<file path="src/rtl/serial_frame_rx_pkg.sv">
// Shared types and framing constants for the serial frame receiver.
package serial_frame_pkg;

    typedef enum logic [1:0] {
        IDLE   = 2'd0,
        DATA   = 2'd1,
        PARITY = 2'd2,
        STOP   = 2'd3
    } state_t;

    localparam logic START_BIT = 1'b0;
    localparam logic STOP_BIT  = 1'b1;

    // Even parity over a word of up to 16 bits; unused upper bits must be zero.
    function automatic logic even_parity16(input logic [15:0] word);
        return ^word;
    endfunction

endpackage

</file>
<file path="src/rtl/serial_frame_rx_hold_buf.sv">
// One-entry valid/ready holding register; flags overrun when a word arrives while full.
module rx_hold_buf #(
    parameter int W = 9
) (
    input  logic         clk,
    input  logic         clr,
    input  logic         load,
    input  logic [W-1:0] data_in,
    input  logic         ready,
    output logic [W-1:0] data,
    output logic         valid,
    output logic         overrun
);

    logic [W-1:0] data_r;
    logic         valid_r;
    logic         overrun_r;
    logic         drain_s;

    // Consumer takes the current word on this edge.
    always_comb begin
        drain_s = 1'b0;
        if (valid_r && ready) begin
            drain_s = 1'b1;
        end else begin
            drain_s = 1'b0;
        end
    end

    // Load, drain and overrun bookkeeping; a load on a draining edge replaces the word.
    always_ff @(posedge clk or negedge clr) begin
        if (!clr) begin
            data_r    <= '0;
            valid_r   <= 1'b0;
            overrun_r <= 1'b0;
        end else if (load) begin
            if (!valid_r || drain_s) begin
                data_r    <= data_in;
                valid_r   <= 1'b1;
                overrun_r <= 1'b0;
            end else begin
                overrun_r <= 1'b1;
            end
        end else begin
            overrun_r <= 1'b0;
            if (drain_s) begin
                valid_r <= 1'b0;
            end else begin
                valid_r <= valid_r;
            end
        end
    end

    assign data    = data_r;
    assign valid   = valid_r;
    assign overrun = overrun_r;

endmodule

</file>
<file path="src/rtl/serial_frame_rx.sv">
// Strobed serial frame receiver: start, LSB-first data, optional even parity, stop.
module serial_frame_rx
    import serial_frame_pkg::*;
#(
    parameter int DATA_W    = 8,
    parameter bit PARITY_EN = 1'b1
) (
    input  logic              clk,
    input  logic              clr,
    input  logic              din,
    input  logic              en,
    output logic [DATA_W-1:0] dout,
    output logic              dout_valid,
    input  logic              dout_ready,
    output logic              parity_err,
    output logic              frame_err,
    output logic              overrun,
    output logic              busy
);

    localparam int CNT_W = (DATA_W > 2) ? $clog2(DATA_W) : 1;

    state_t            state_r;
    logic [CNT_W-1:0]  bit_cnt_r;
    logic [DATA_W-1:0] shift_r;
    logic              par_bit_r;
    logic              frame_err_r;
    logic              busy_r;
    logic              load_s;
    logic              perr_s;
    logic [DATA_W:0]   buf_q_s;

    // A good stop bit hands the assembled word to the holding buffer on the same edge.
    always_comb begin
        load_s = 1'b0;
        perr_s = 1'b0;
        if (en && (state_r == STOP) && (din == STOP_BIT)) begin
            load_s = 1'b1;
        end else begin
            load_s = 1'b0;
        end
        if (PARITY_EN) begin
            perr_s = even_parity16(16'(shift_r)) ^ par_bit_r;
        end else begin
            perr_s = 1'b0;
        end
    end

    // Framing FSM with shift register, bit counter and registered status pulses.
    always_ff @(posedge clk or negedge clr) begin
        if (!clr) begin
            state_r     <= IDLE;
            bit_cnt_r   <= '0;
            shift_r     <= '0;
            par_bit_r   <= 1'b0;
            frame_err_r <= 1'b0;
            busy_r      <= 1'b0;
        end else begin
            frame_err_r <= 1'b0;
            if (en) begin
                case (state_r)
                    IDLE: begin
                        if (din == START_BIT) begin
                            state_r   <= DATA;
                            bit_cnt_r <= '0;
                            busy_r    <= 1'b1;
                        end
                    end
                    DATA: begin
                        shift_r <= {din, shift_r[DATA_W-1:1]};
                        if (bit_cnt_r == CNT_W'(DATA_W - 1)) begin
                            bit_cnt_r <= '0;
                            state_r   <= PARITY_EN ? PARITY : STOP;
                        end else begin
                            bit_cnt_r <= bit_cnt_r + CNT_W'(1);
                        end
                    end
                    PARITY: begin
                        par_bit_r <= din;
                        state_r   <= STOP;
                    end
                    STOP: begin
                        frame_err_r <= (din != STOP_BIT);
                        state_r     <= IDLE;
                        busy_r      <= 1'b0;
                    end
                    default: begin
                        state_r <= IDLE;
                        busy_r  <= 1'b0;
                    end
                endcase
            end
        end
    end

    rx_hold_buf #(.W(DATA_W + 1)) u_hold_buf (
        .clk     (clk),
        .clr     (clr),
        .load    (load_s),
        .data_in ({perr_s, shift_r}),
        .ready   (dout_ready),
        .data    (buf_q_s),
        .valid   (dout_valid),
        .overrun (overrun)
    );

    assign dout       = buf_q_s[DATA_W-1:0];
    assign parity_err = buf_q_s[DATA_W];
    assign frame_err  = frame_err_r;
    assign busy       = busy_r;

endmodule

</file>
<file path="config.mk">
export PLATFORM = asap7
export DESIGN_NAME = serial_frame_rx
export DESIGN_NICKNAME = d
export VERILOG_FILES = /design/src/rtl/serial_frame_rx_pkg.sv /design/src/rtl/serial_frame_rx_hold_buf.sv /design/src/rtl/serial_frame_rx.sv
export SDC_FILE = /design/constraint.sdc
export NUM_CORES = 1
export LEC_CHECK = 0
export CORE_ASPECT_RATIO = 0.5
export CORE_MARGIN = 1
export CORE_UTILIZATION = 40
export CORNER = BC
export CTS_BUF_LIST = BUFx8_ASAP7_75t_R
export DETAILED_ROUTE_END_ITERATION = 10
export DONT_BUFFER_PORTS = 1
export SLEW_MARGIN = 20
export SYNTH_ARGS = -nofsm -noshare
export SYNTH_HDL_FRONTEND = slang
export SYNTH_SLANG_ARGS = --single-unit
</file>
<file path="constraint.sdc">
# times in ps, capacitances in fF
create_clock -name clk -period 380 [get_ports clk]
set_input_delay 19 -clock clk [delete_from_list [all_inputs] [get_ports clk]]
set_output_delay 19 -clock clk [all_outputs]
set_load 5 [all_outputs]
</file>
==> results.md, run 1 <==
* Clk Latency, worst-skew pair at 35 ps
* Crit path DAT at 218 ps
* # DRC at 0
* PD cells at 25,000 mW/mm^2
* Rows at 18
* CP max FO at 16
* Largest net degree at the start of global routing at 28
* Synth Cell Area at 19.8 sq um
* Setup TNS at 0 ps
* Largest area contributor in the netlist: DFFASRHQNx1
* Worst-Margin Slew at 84.3 ps
* Max stage delay on crit path at 72 ps
* Clk root buf: BUFx8
* Synth top area share at 51.7%
* DIE HEIGHT at 6.98 microns
* Crit path max-delay cell type: DFFASRHQNx1
* Slew Viols, Final at 0
* Clock Skew at 1.78 ps
* Min Tclk post-route at 196 ps
* Synth top area cells: DFFASRHQNx1 (52%), OA21x2 (6.7%), AOI21x1 (5.3%)
* First-pass GRT wire length at 467 microns
* #FFs+latches synth at 27
* Count of cell types in the netlist at 23
* NumNets Final at 166
* Outcome: complete, no violations
* CTS tree: done
* Post-DP HPWL at 196 microns
* Full die area at 83.4 sq um
* Hold Vio Cnt, Final at 0
* Most common cell in the netlist: DFFASRHQNx1
* Worst path cell trace: INVx5, AND4x2, OA21x2, OA21x2
* CP Buf/Inv Count at 1
* Starting Density at 41.3%
* Design Area, Final at 22.4 sq um
* Port bufs at 0
* Die Wd at 12.0 microns
* Vias/cell at 5.86
* Most used cell, CP: OA21x2
* Post-CTS Setup Repair Bufs at 0
* Remaining Overflow, GRT at 0
* DR pass1 iterations at 2
* Crit-path leading delay family: flip-flops
* Routed length per placed instance at 1.37 microns
* Routability cong. at 0.504
* Share of cells above drive strength 1 at 28.1%
* Placed inst area at 21.3 sq um
* Req. time, crit path at 402 ps
* Total CTS buffers at 3
* Core area at 48.0 sq um
* ANT nets after route at 0
* Yosys warning count at 1
* Initial DRC Count at 4
* Post-Synthesis Cells at 128
* Rel. slew slack at 73.7%
* Asr flop ratio synth at 100%
* CP endpoint kind: register
* Static leakage at 10.7 nW
* Clock-pin slew on the worst setup and hold paths at 14 ps
* Startpoint type of the worst setup path: register
* Unrepaired setup endpoints after global routing: false
* Ys flop type: DFFASRHQNx1
* Worst Hold Class: input pin to register
* Final Setup Violations at 0
* Max VDD drop at 7.26 mV
* Io pins at 18
* Synth top cells by count: DFFASRHQNx1 (27), INVx1 (19), OA21x2 (13)
* DRT Wirelength at 269 microns
* Htree depth at 1
* Final period util at 51.5%
* Sequential area share after synthesis at 51.7%
* Area grow syn2layout at 13.0%
* Avg Inst Size Synth at 0.155 sq um
* Vias at 1,148
* Longest Clk Path Bufs at 2
* Gates resized, CTS repair at 0
* Tot GR Track Use at 4.34%
* Fmax achieved at 5110 MHz
* Clk sinks at 27
* Number of max-cap violations at 0
* Crit Path Class: register to register
* Number of global-route vias before repair at 1,036
* Antenna cells at 0
## state kept, by name, indices dropped and copies added, names as in the netlist
| register | flops |
|---|---|
| u_hold_buf.data | 9 |
| shift_r | 8 |
| bit_cnt_r | 3 |
| state_r | 2 |
| busy | 1 |
| frame_err | 1 |
| par_bit_r | 1 |
| u_hold_buf.overrun | 1 |
| u_hold_buf.valid | 1 |
## per-stage QoR
stage | worst slack (ps) | hold WS [ps] | util [%] | std cells | total power [mW]
2_1_floorplan | 203 | 2.10 | - | 154 | 0.481
6_report | 184 | 3.39 | 46.6 | 196 | 0.561
3_3_place_gp | 190 | 2.61 | 44.4 | 185 | 0.489
5_1_grt | 180 | 5.21 | 46.6 | 196 | 0.581
4_1_cts | 186 | 3.17 | 46.6 | 196 | 0.566
3_5_place_dp | 188 | 2.53 | 44.4 | 185 | 0.491
## timing repair
item	4_1_cts	5_1_grt
hold buffers	7	0
endpoints found under the setup margin	0	0
hold endpoints to repair	38	0
## path summary, 6_finish.rpt
| check | from | endpoint | slack (ps) | cells after the start |
|---|---|---|---|---|
| max in group asynchronous | clr | u_hold_buf.overrun | 356 | 2 |
| max | state_r[0] | u_hold_buf.data[5] | 184 | 4 |
| min | en | bit_cnt_r[0] | 3 | 3 |
| min reg2reg | bit_cnt_r[1] | bit_cnt_r[1] | 43 | 1 |
| min in group asynchronous | clr | u_hold_buf.data[4] | 8 | 2 |
| max reg2reg | state_r[0] | u_hold_buf.data[5] | 184 | 4 |
## per-layer routing
metal	vias up	GRT usage, %	wire length, microns
M2	649	10.9	118
M1	438	-	-
M6	0	0	0
M4	12	1.63	23
M7	-	0	0
M3	49	7.81	119
M5	0	1.13	8
## report_power, final
part	switching [mW]	internal [mW]
combinational	0.128	0.139
clock	0.0324	0.0368
sequential	0.0506	0.174
total	0.211	0.350
## worst min-delay path: stages
cell and delay, ps:
NAND2x1 10, AOI21x1 13, AOI21x1 8
## area by class of cell
| class | count | area [sq um] |
|---|---|---|
| timing repair buffer | 7 | 0.510 |
| multi-input combinational | 75 | 7.90 |
| clock buffer | 3 | 0.525 |
| sequential | 27 | 10.2 |
| clock inverter | 1 | 0.0583 |
| fill | 251 | 25.6 |
| tap | 36 | 1.05 |
| inverter | 20 | 0.933 |
| tie | 27 | 1.18 |
## cells in the final DEF (no fill, tap or decap)
master       Yosys  layout
NAND2x1         11      11
OR3x1            1       1
INVx2            0       1
XOR2x2           1       1
OR4x1            2       2
AOI21x1          9       9
INVx1           19      19
BUFx8            0       3
OR4x2            1       1
OR2x4            2       2
INVx5            1       1
XNOR2x1          1       1
DFFASRHQNx1     27      27
AND4x2           1       1
AO21x1           8       8
AND3x1           1       1
TIEHIx1          1      27
OAI21x1          5       5
OA21x2          13      13
AND2x2           9       9
XNOR2x2          6       6
NOR2x1           4       4
BUFx2            2       7
## cell families after synthesis
kind of cell	share of synthesized area, %
compound gates	18.5
flops	51.7
simple gates	14.9
other cells	0.221
xor+xnor	6.55
buf+inv	8.24
Note: power is estimated with default switching activity, not from simulation.
==> inputs of run 2 (changes only) <==
==> constraint.sdc (replaced) <==
# times in ps, capacitances in fF
create_clock -name clk -period 200 [get_ports clk]
set_input_delay 10 -clock clk [delete_from_list [all_inputs] [get_ports clk]]
set_output_delay 10 -clock clk [all_outputs]
set_load 5 [all_outputs]
==> results.md, run 2 (synthesis gave the netlist of run 1 again) <==
* Final period util at 86.6% (was 51.5%)
* Full die area at 83.4 sq um (unchanged)
* DR WL M3 at 126 microns (was 119 microns)
* DR pass1 iterations at 2 (unchanged)
* Max VDD drop at 16.5 mV (was 7.26 mV)
* Clock Skew at 1.38 ps (was 1.78 ps)
* Total CTS buffers at 3 (unchanged)
* CP Buf/Inv Count at 0 (was 1)
* Crit-path leading delay family: XOR/XNOR gates (was flip-flops)
* First-pass GRT wire length at 478 microns (was 467 microns)
* Port bufs at 0 (unchanged)
* Crit Path Class: register to register (unchanged)
* NumNets Final at 174 (was 166)
* Clk Latency, worst-skew pair at 35 ps (about the same)
* Post-DP HPWL at 202 microns (was 196 microns)
* Min Tclk post-route at 173 ps (was 196 ps)
* Vias at 1,133 (was 1,148)
* Fmax achieved at 5770 MHz (was 5110 MHz)
* Slew Viols, Final at 0 (unchanged)
* Number of global-route vias before repair at 1,058 (was 1,036)
* Io pins at 18 (unchanged)
* Rows at 18 (unchanged)
* Number of max-cap violations at 0 (unchanged)
* Hold Vio Cnt, Final at 0 (unchanged)
* PD cells at 47,300 mW/mm^2 (was 25,000 mW/mm^2)
* Multi-input logic area at 7.90 sq um (unchanged)
* Share of cells above drive strength 1 at 31.5% (was 28.1%)
* ANT nets after route at 0 (unchanged)
* Worst Hold Class: input pin to asynchronous set/reset pin (was input pin to register)
* Htree depth at 1 (unchanged)
* Unrepaired setup endpoints after global routing: false (unchanged)
* Antenna cells at 0 (unchanged)
* Max reg flops at 9 (unchanged)
* Clock-pin slew on the worst setup and hold paths at 14 ps (about the same)
* Area grow syn2layout at 16.3% (was 13.0%)
* Startpoint type of the worst setup path: register (unchanged)
* Static leakage at 11.2 nW (was 10.7 nW)
* Crit path max-delay cell type: DFFASRHQNx1 (unchanged)
* Final total power at 1.09 mW (was 561 uW)
* Crit path DAT at 196 ps (was 218 ps)
* Fillers at 244 (was 251)
* Setup TNS at 0 ps (unchanged)
* Worst-Margin Slew at 57.2 ps (was 84.3 ps)
* Routed wl M4 at 17 microns (was 23 microns)
* Hold Slack at 3.87 ps (was 3.39 ps)
* Starting Density at 41.3% (unchanged)
* Longest Clk Path Bufs at 2 (unchanged)
* CP max FO at 4 (was 16)
* Final Setup Violations at 0 (unchanged)
* Routability cong. at 0.491 (was 0.504)
* M2 WL at 126 microns (was 118 microns)
* Tot GR Track Use at 4.48% (was 4.34%)
* DRT Wirelength at 279 microns (was 269 microns)
* FF+latch area at 10.2 sq um (unchanged)
* Req. time, crit path at 222 ps (was 402 ps)
* Max stage delay on crit path at 55 ps (was 72 ps)
* Remaining Overflow, GRT at 0 (unchanged)
* Rel. slew slack at 82.1% (was 73.7%)
* CTS tree: done (unchanged)
* Vias/cell at 5.55 (was 5.86)
* Routed length per placed instance at 1.37 microns (about the same)
* Most used cell, CP: XNOR2x2 (was OA21x2)
* Die Wd at 12.0 microns (unchanged)
* Core area at 48.0 sq um (unchanged)
* Most frequent cells in the layout: DFFASRHQNx1 (27), TIEHIx1 (27), INVx1 (19) (unchanged)
* Outcome: complete, no violations (unchanged)
* CP endpoint kind: register (unchanged)
* Clk root buf: BUFx8 (unchanged)
* Worst path cell trace: XNOR2x2, XNOR2x2, XNOR2x2, XNOR2x1, OA21x2 (was INVx5, AND4x2, OA21x2, OA21x2)
* Largest net degree at the start of global routing at 17 (was 28)
* DIE HEIGHT at 6.98 microns (unchanged)
* Gates resized, CTS repair at 0 (unchanged)
* # DRC at 0 (unchanged)
* Initial DRC Count at 26 (was 4)
* Clk sinks at 27 (unchanged)
## run 2: changes by cell type in the layout (fill, tap and decap cells not counted), sizes merged
cell,previous run,this run
BUF,10,18
## run 2: repair_timing
| item | 4_1_cts | 5_1_grt |
|---|---|---|
| setup buffers | 0 | 0 |
| endpoints found under the setup margin | 0 | 0 |
| endpoints found under the hold margin | 39 | 0 |
| hold buffers | 13 | 0 |
## run 2: metal layers
metal  vias to the layer above  global-route usage, %  part of all wire [%]
M7                           -                      0                     0
M6                           0                      0                     0
M5                           0                   1.28                   2.9
M4                          12                   1.53                   6.1
M3                          37                   8.12                    45
M2                         630                   11.2                    45
M1                         454                      -                     -
## run 2: per-stage QoR
stage / worst slack [ps] / instances / util [%] / area [sq um]
after global placement: 29.0 / 187 / 44.7 / 21.5
after floorplan: 23.3 / 154 / - / 21.0
after global routing: 24.1 / 204 / 48.0 / 23.0
after CTS: 26.8 / 204 / 48.0 / 23.0
after detailed placement: 28.4 / 187 / 44.7 / 21.5
final: 26.8 / 204 / 48.0 / 23.0
## run 2: path summary, 6_finish.rpt
| kind | startpoint | to | slack (ps) | depth (start not counted) |
|---|---|---|---|---|
| worst max-delay path | shift_r[6] | u_hold_buf.data[8] | 27 | 5 |
| max in group asynchronous | clr | u_hold_buf.data[8] | 153 | 4 |
| worst min-delay path | clr | u_hold_buf.overrun | 4 | 3 |
| worst min register to register | bit_cnt_r[1] | bit_cnt_r[1] | 43 | 1 |
| worst max register to register | shift_r[6] | u_hold_buf.data[8] | 27 | 5 |
| min in group clk | dout_ready | u_hold_buf.data[0] | 6 | 3 |
## run 2: area by class of cell
cell class | instances | share of cell area (%)
repair buffers | 15 | 4.87
multi-input cells | 75 | 34.3
clock inverters | 1 | 0.380
inverters | 20 | 4.05
tie cells | 27 | 5.13
flip-flops and latches | 27 | 44.4
well taps | 36 | 4.56
clock buffers | 3 | 2.28
## run 2: where the power goes
group / internal [mW] / leakage (nW) / switching [mW]
clock: 0.0716 / 0.522 / 0.0674
combinational: 0.276 / 7.46 / 0.261
sequential: 0.331 / 3.22 / 0.0841
## run 2: worst register-to-register path: stages (launching register included)
cell         delay, ps
DFFASRHQNx1         55
XNOR2x2             31
XNOR2x2             21
XNOR2x2             22
XNOR2x1             16
OA21x2              16
==> inputs of run 3 (changes only) <==
--- a/config.mk
+++ b/config.mk
@@ -12,6 +12,7 @@
 export CTS_BUF_LIST = BUFx8_ASAP7_75t_R
 export DETAILED_ROUTE_END_ITERATION = 10
 export DONT_BUFFER_PORTS = 1
+export PLACE_DENSITY_LB_ADDON = 0.12
 export SLEW_MARGIN = 20
 export SYNTH_ARGS = -nofsm -noshare
 export SYNTH_HDL_FRONTEND = slang
==> results.md, run 3 (synthesis gave the netlist of run 1 again) <==
* Outcome: complete, no violations (unchanged)
* Hold Vio Cnt, Final at 0 (unchanged)
* # DRC at 0 (unchanged)
* Vias at 1,159 (was 1,133)
* Htree depth at 1 (unchanged)
* DRT Wirelength at 286 microns (was 279 microns)
* Routed length per placed instance at 1.40 microns (was 1.37 microns)
* Placed inst area at 21.5 sq um (unchanged)
* Starting Density at 41.3% (unchanged)
* First-pass GRT wire length at 490 microns (was 478 microns)
* Post-CTS Setup Repair Bufs at 0 (unchanged)
* Max VDD drop at 11.7 mV (was 16.5 mV)
* Crit Path Class: register to register (unchanged)
* ANT nets after route at 0 (unchanged)
* Remaining Overflow, GRT at 0 (unchanged)
* Clk Latency, worst-skew pair at 35 ps (about the same)
* Area grow syn2layout at 16.1% (was 16.3%)
* Routability cong. at 0.497 (was 0.491)
* Final period util at 86.1% (was 86.6%)
* Clk sinks at 27 (unchanged)
* Longest Clk Path Bufs at 2 (unchanged)
* M3 global-route usage at 8.50% (was 8.12%)
* Crit-path leading delay family: compound AO/OA/AOI/OAI gates (was XOR/XNOR gates)
* Unrepaired setup endpoints after global routing: false (unchanged)
* Gates resized, CTS repair at 0 (unchanged)
* Post-DP HPWL at 206 microns (was 202 microns)
* Clock-pin slew on the worst setup and hold paths at 15 ps (was 14 ps)
* Rel. slew slack at 77.4% (was 82.1%)
* Largest net degree at the start of global routing at 22 (was 17)
* Final Setup Violations at 0 (unchanged)
* Die Wd at 12.0 microns (unchanged)
* Clock Skew at 1.62 ps (was 1.38 ps)
* Number of max-cap violations at 0 (unchanged)
* Number of global-route vias before repair at 1,107 (was 1,058)
* Crit path max-delay cell type: DFFASRHQNx1 (unchanged)
* Worst Hold Class: input pin to register (was input pin to asynchronous set/reset pin)
* Min Tclk post-route at 172 ps (was 173 ps)
* M2 WL at 133 microns (was 126 microns)
* Design Area, Final at 23.0 sq um (about the same)
* Final total power at 1.08 mW (was 1.09 mW)
* Antenna cells at 0 (unchanged)
* Hold Slack at 6.24 ps (was 3.87 ps)
* Share of cells above drive strength 1 at 31.5% (unchanged)
* Worst-Margin Slew at 72.5 ps (was 57.2 ps)
* Req. time, crit path at 222 ps (about the same)
* Most frequent cells in the layout: DFFASRHQNx1 (27), TIEHIx1 (27), INVx1 (19) (unchanged)
* CP endpoint kind: register (unchanged)
* Io pins at 18 (unchanged)
* DR WL M3 at 124 microns (was 126 microns)
* Crit path DAT at 194 ps (was 196 ps)
* Clk root buf: BUFx8 (unchanged)
* Non-Filler Instances at 204 (unchanged)
* PD cells at 47,200 mW/mm^2 (was 47,300 mW/mm^2)
* Most used cell, CP: OA21x2 (was XNOR2x2)
* Rows at 18 (unchanged)
* Initial DRC Count at 12 (was 26)
* Full die area at 83.4 sq um (unchanged)
* Gr busiest metal: M2 (unchanged)
* GRT M4 Usage at 1.93% (was 1.53%)
* Slew Viols, Final at 0 (unchanged)
* Setup TNS at 0 ps (unchanged)
* CP Buf/Inv Count at 1 (was 0)
* CP max FO at 16 (was 4)
* Static leakage at 11.2 nW (about the same)
* CTS tree: done (unchanged)
* Total CTS buffers at 3 (unchanged)
* DIE HEIGHT at 6.98 microns (unchanged)
* Max reg flops at 9 (unchanged)
* NumNets Final at 174 (unchanged)
* Core area at 48.0 sq um (unchanged)
* GR Util M2 at 10.7% (was 11.2%)
* DR pass1 iterations at 3 (was 2)
* Placed insts at 187 (unchanged)
* Port bufs at 0 (unchanged)
* Max stage delay on crit path at 53 ps (was 55 ps)
* Startpoint type of the worst setup path: register (unchanged)
* Tot GR Track Use at 4.60% (was 4.48%)
* Routed wl M4 at 18 microns (was 17 microns)
* Fmax achieved at 5810 MHz (was 5770 MHz)
* Worst path cell trace: INVx5, AND4x2, OA21x2, OA21x2 (was XNOR2x2, XNOR2x2, XNOR2x2, XNOR2x1, OA21x2)
* Vias/cell at 5.68 (was 5.55)
==> run 3: final timing paths <==
check,startpoint,to,slack (ps),cells after the start
min,dout_ready,u_hold_buf.data[0],6,3
min in group asynchronous,clr,u_hold_buf.data[5],7,3
max in group asynchronous,clr,u_hold_buf.data[7],149,4
min reg2reg,bit_cnt_r[1],bit_cnt_r[1],43,1
max,state_r[0],u_hold_buf.data[5],28,4
max reg2reg,state_r[0],u_hold_buf.data[5],28,4
==> run 3: power by group <==
group | switching [mW] | internal [mW] | leakage [nW] | total, mW
Combinational | 0.262 | 0.276 | 7.46 | 0.537
Clock | 0.0627 | 0.0700 | 0.489 | 0.133
Sequential | 0.0839 | 0.331 | 3.22 | 0.415
Total | 0.408 | 0.677 | 11.2 | 1.08
==> run 3: layer usage <==
metal  up-vias  part of all wire [%]
M1         453                     -
M2         663                    47
M3          30                    43
M4          13                   6.3
M5           0                   3.5
M6           0                     0
M7           -                     0
==> run 3: final cells by class <==
cell class,count,area (sq um)
multi-input cells,75,7.90
flip-flops and latches,27,10.2
well taps,36,1.05
clock buffers,3,0.525
repair buffers,15,1.12
fillers,260,25.0
inverters,20,0.933
tie cells,27,1.18
clock inverters,1,0.0583
==> run 3: tightest hold or removal path, delay by kind of cell <==
| family | cells | cell delay, ps |
|---|---|---|
| AO/OA/AOI/OAI | 2 | 36 |
| AND/OR/NAND/NOR | 1 | 8 |
==> run 3: through the flow <==
stage	setup WS [ps]	utilization (%)
6_report	27.8	47.9
5_1_grt	24.0	47.9
4_1_cts	26.8	47.9
3_5_place_dp	28.4	44.7
3_3_place_gp	29.1	44.7
2_1_floorplan	23.3	-
==> run 3: repair_timing <==
action / 4_1_cts / 5_1_grt
hold buffers: 13 / 0
endpoints found under the setup margin: 0 / 0
endpoints found under the hold margin: 39 / 0
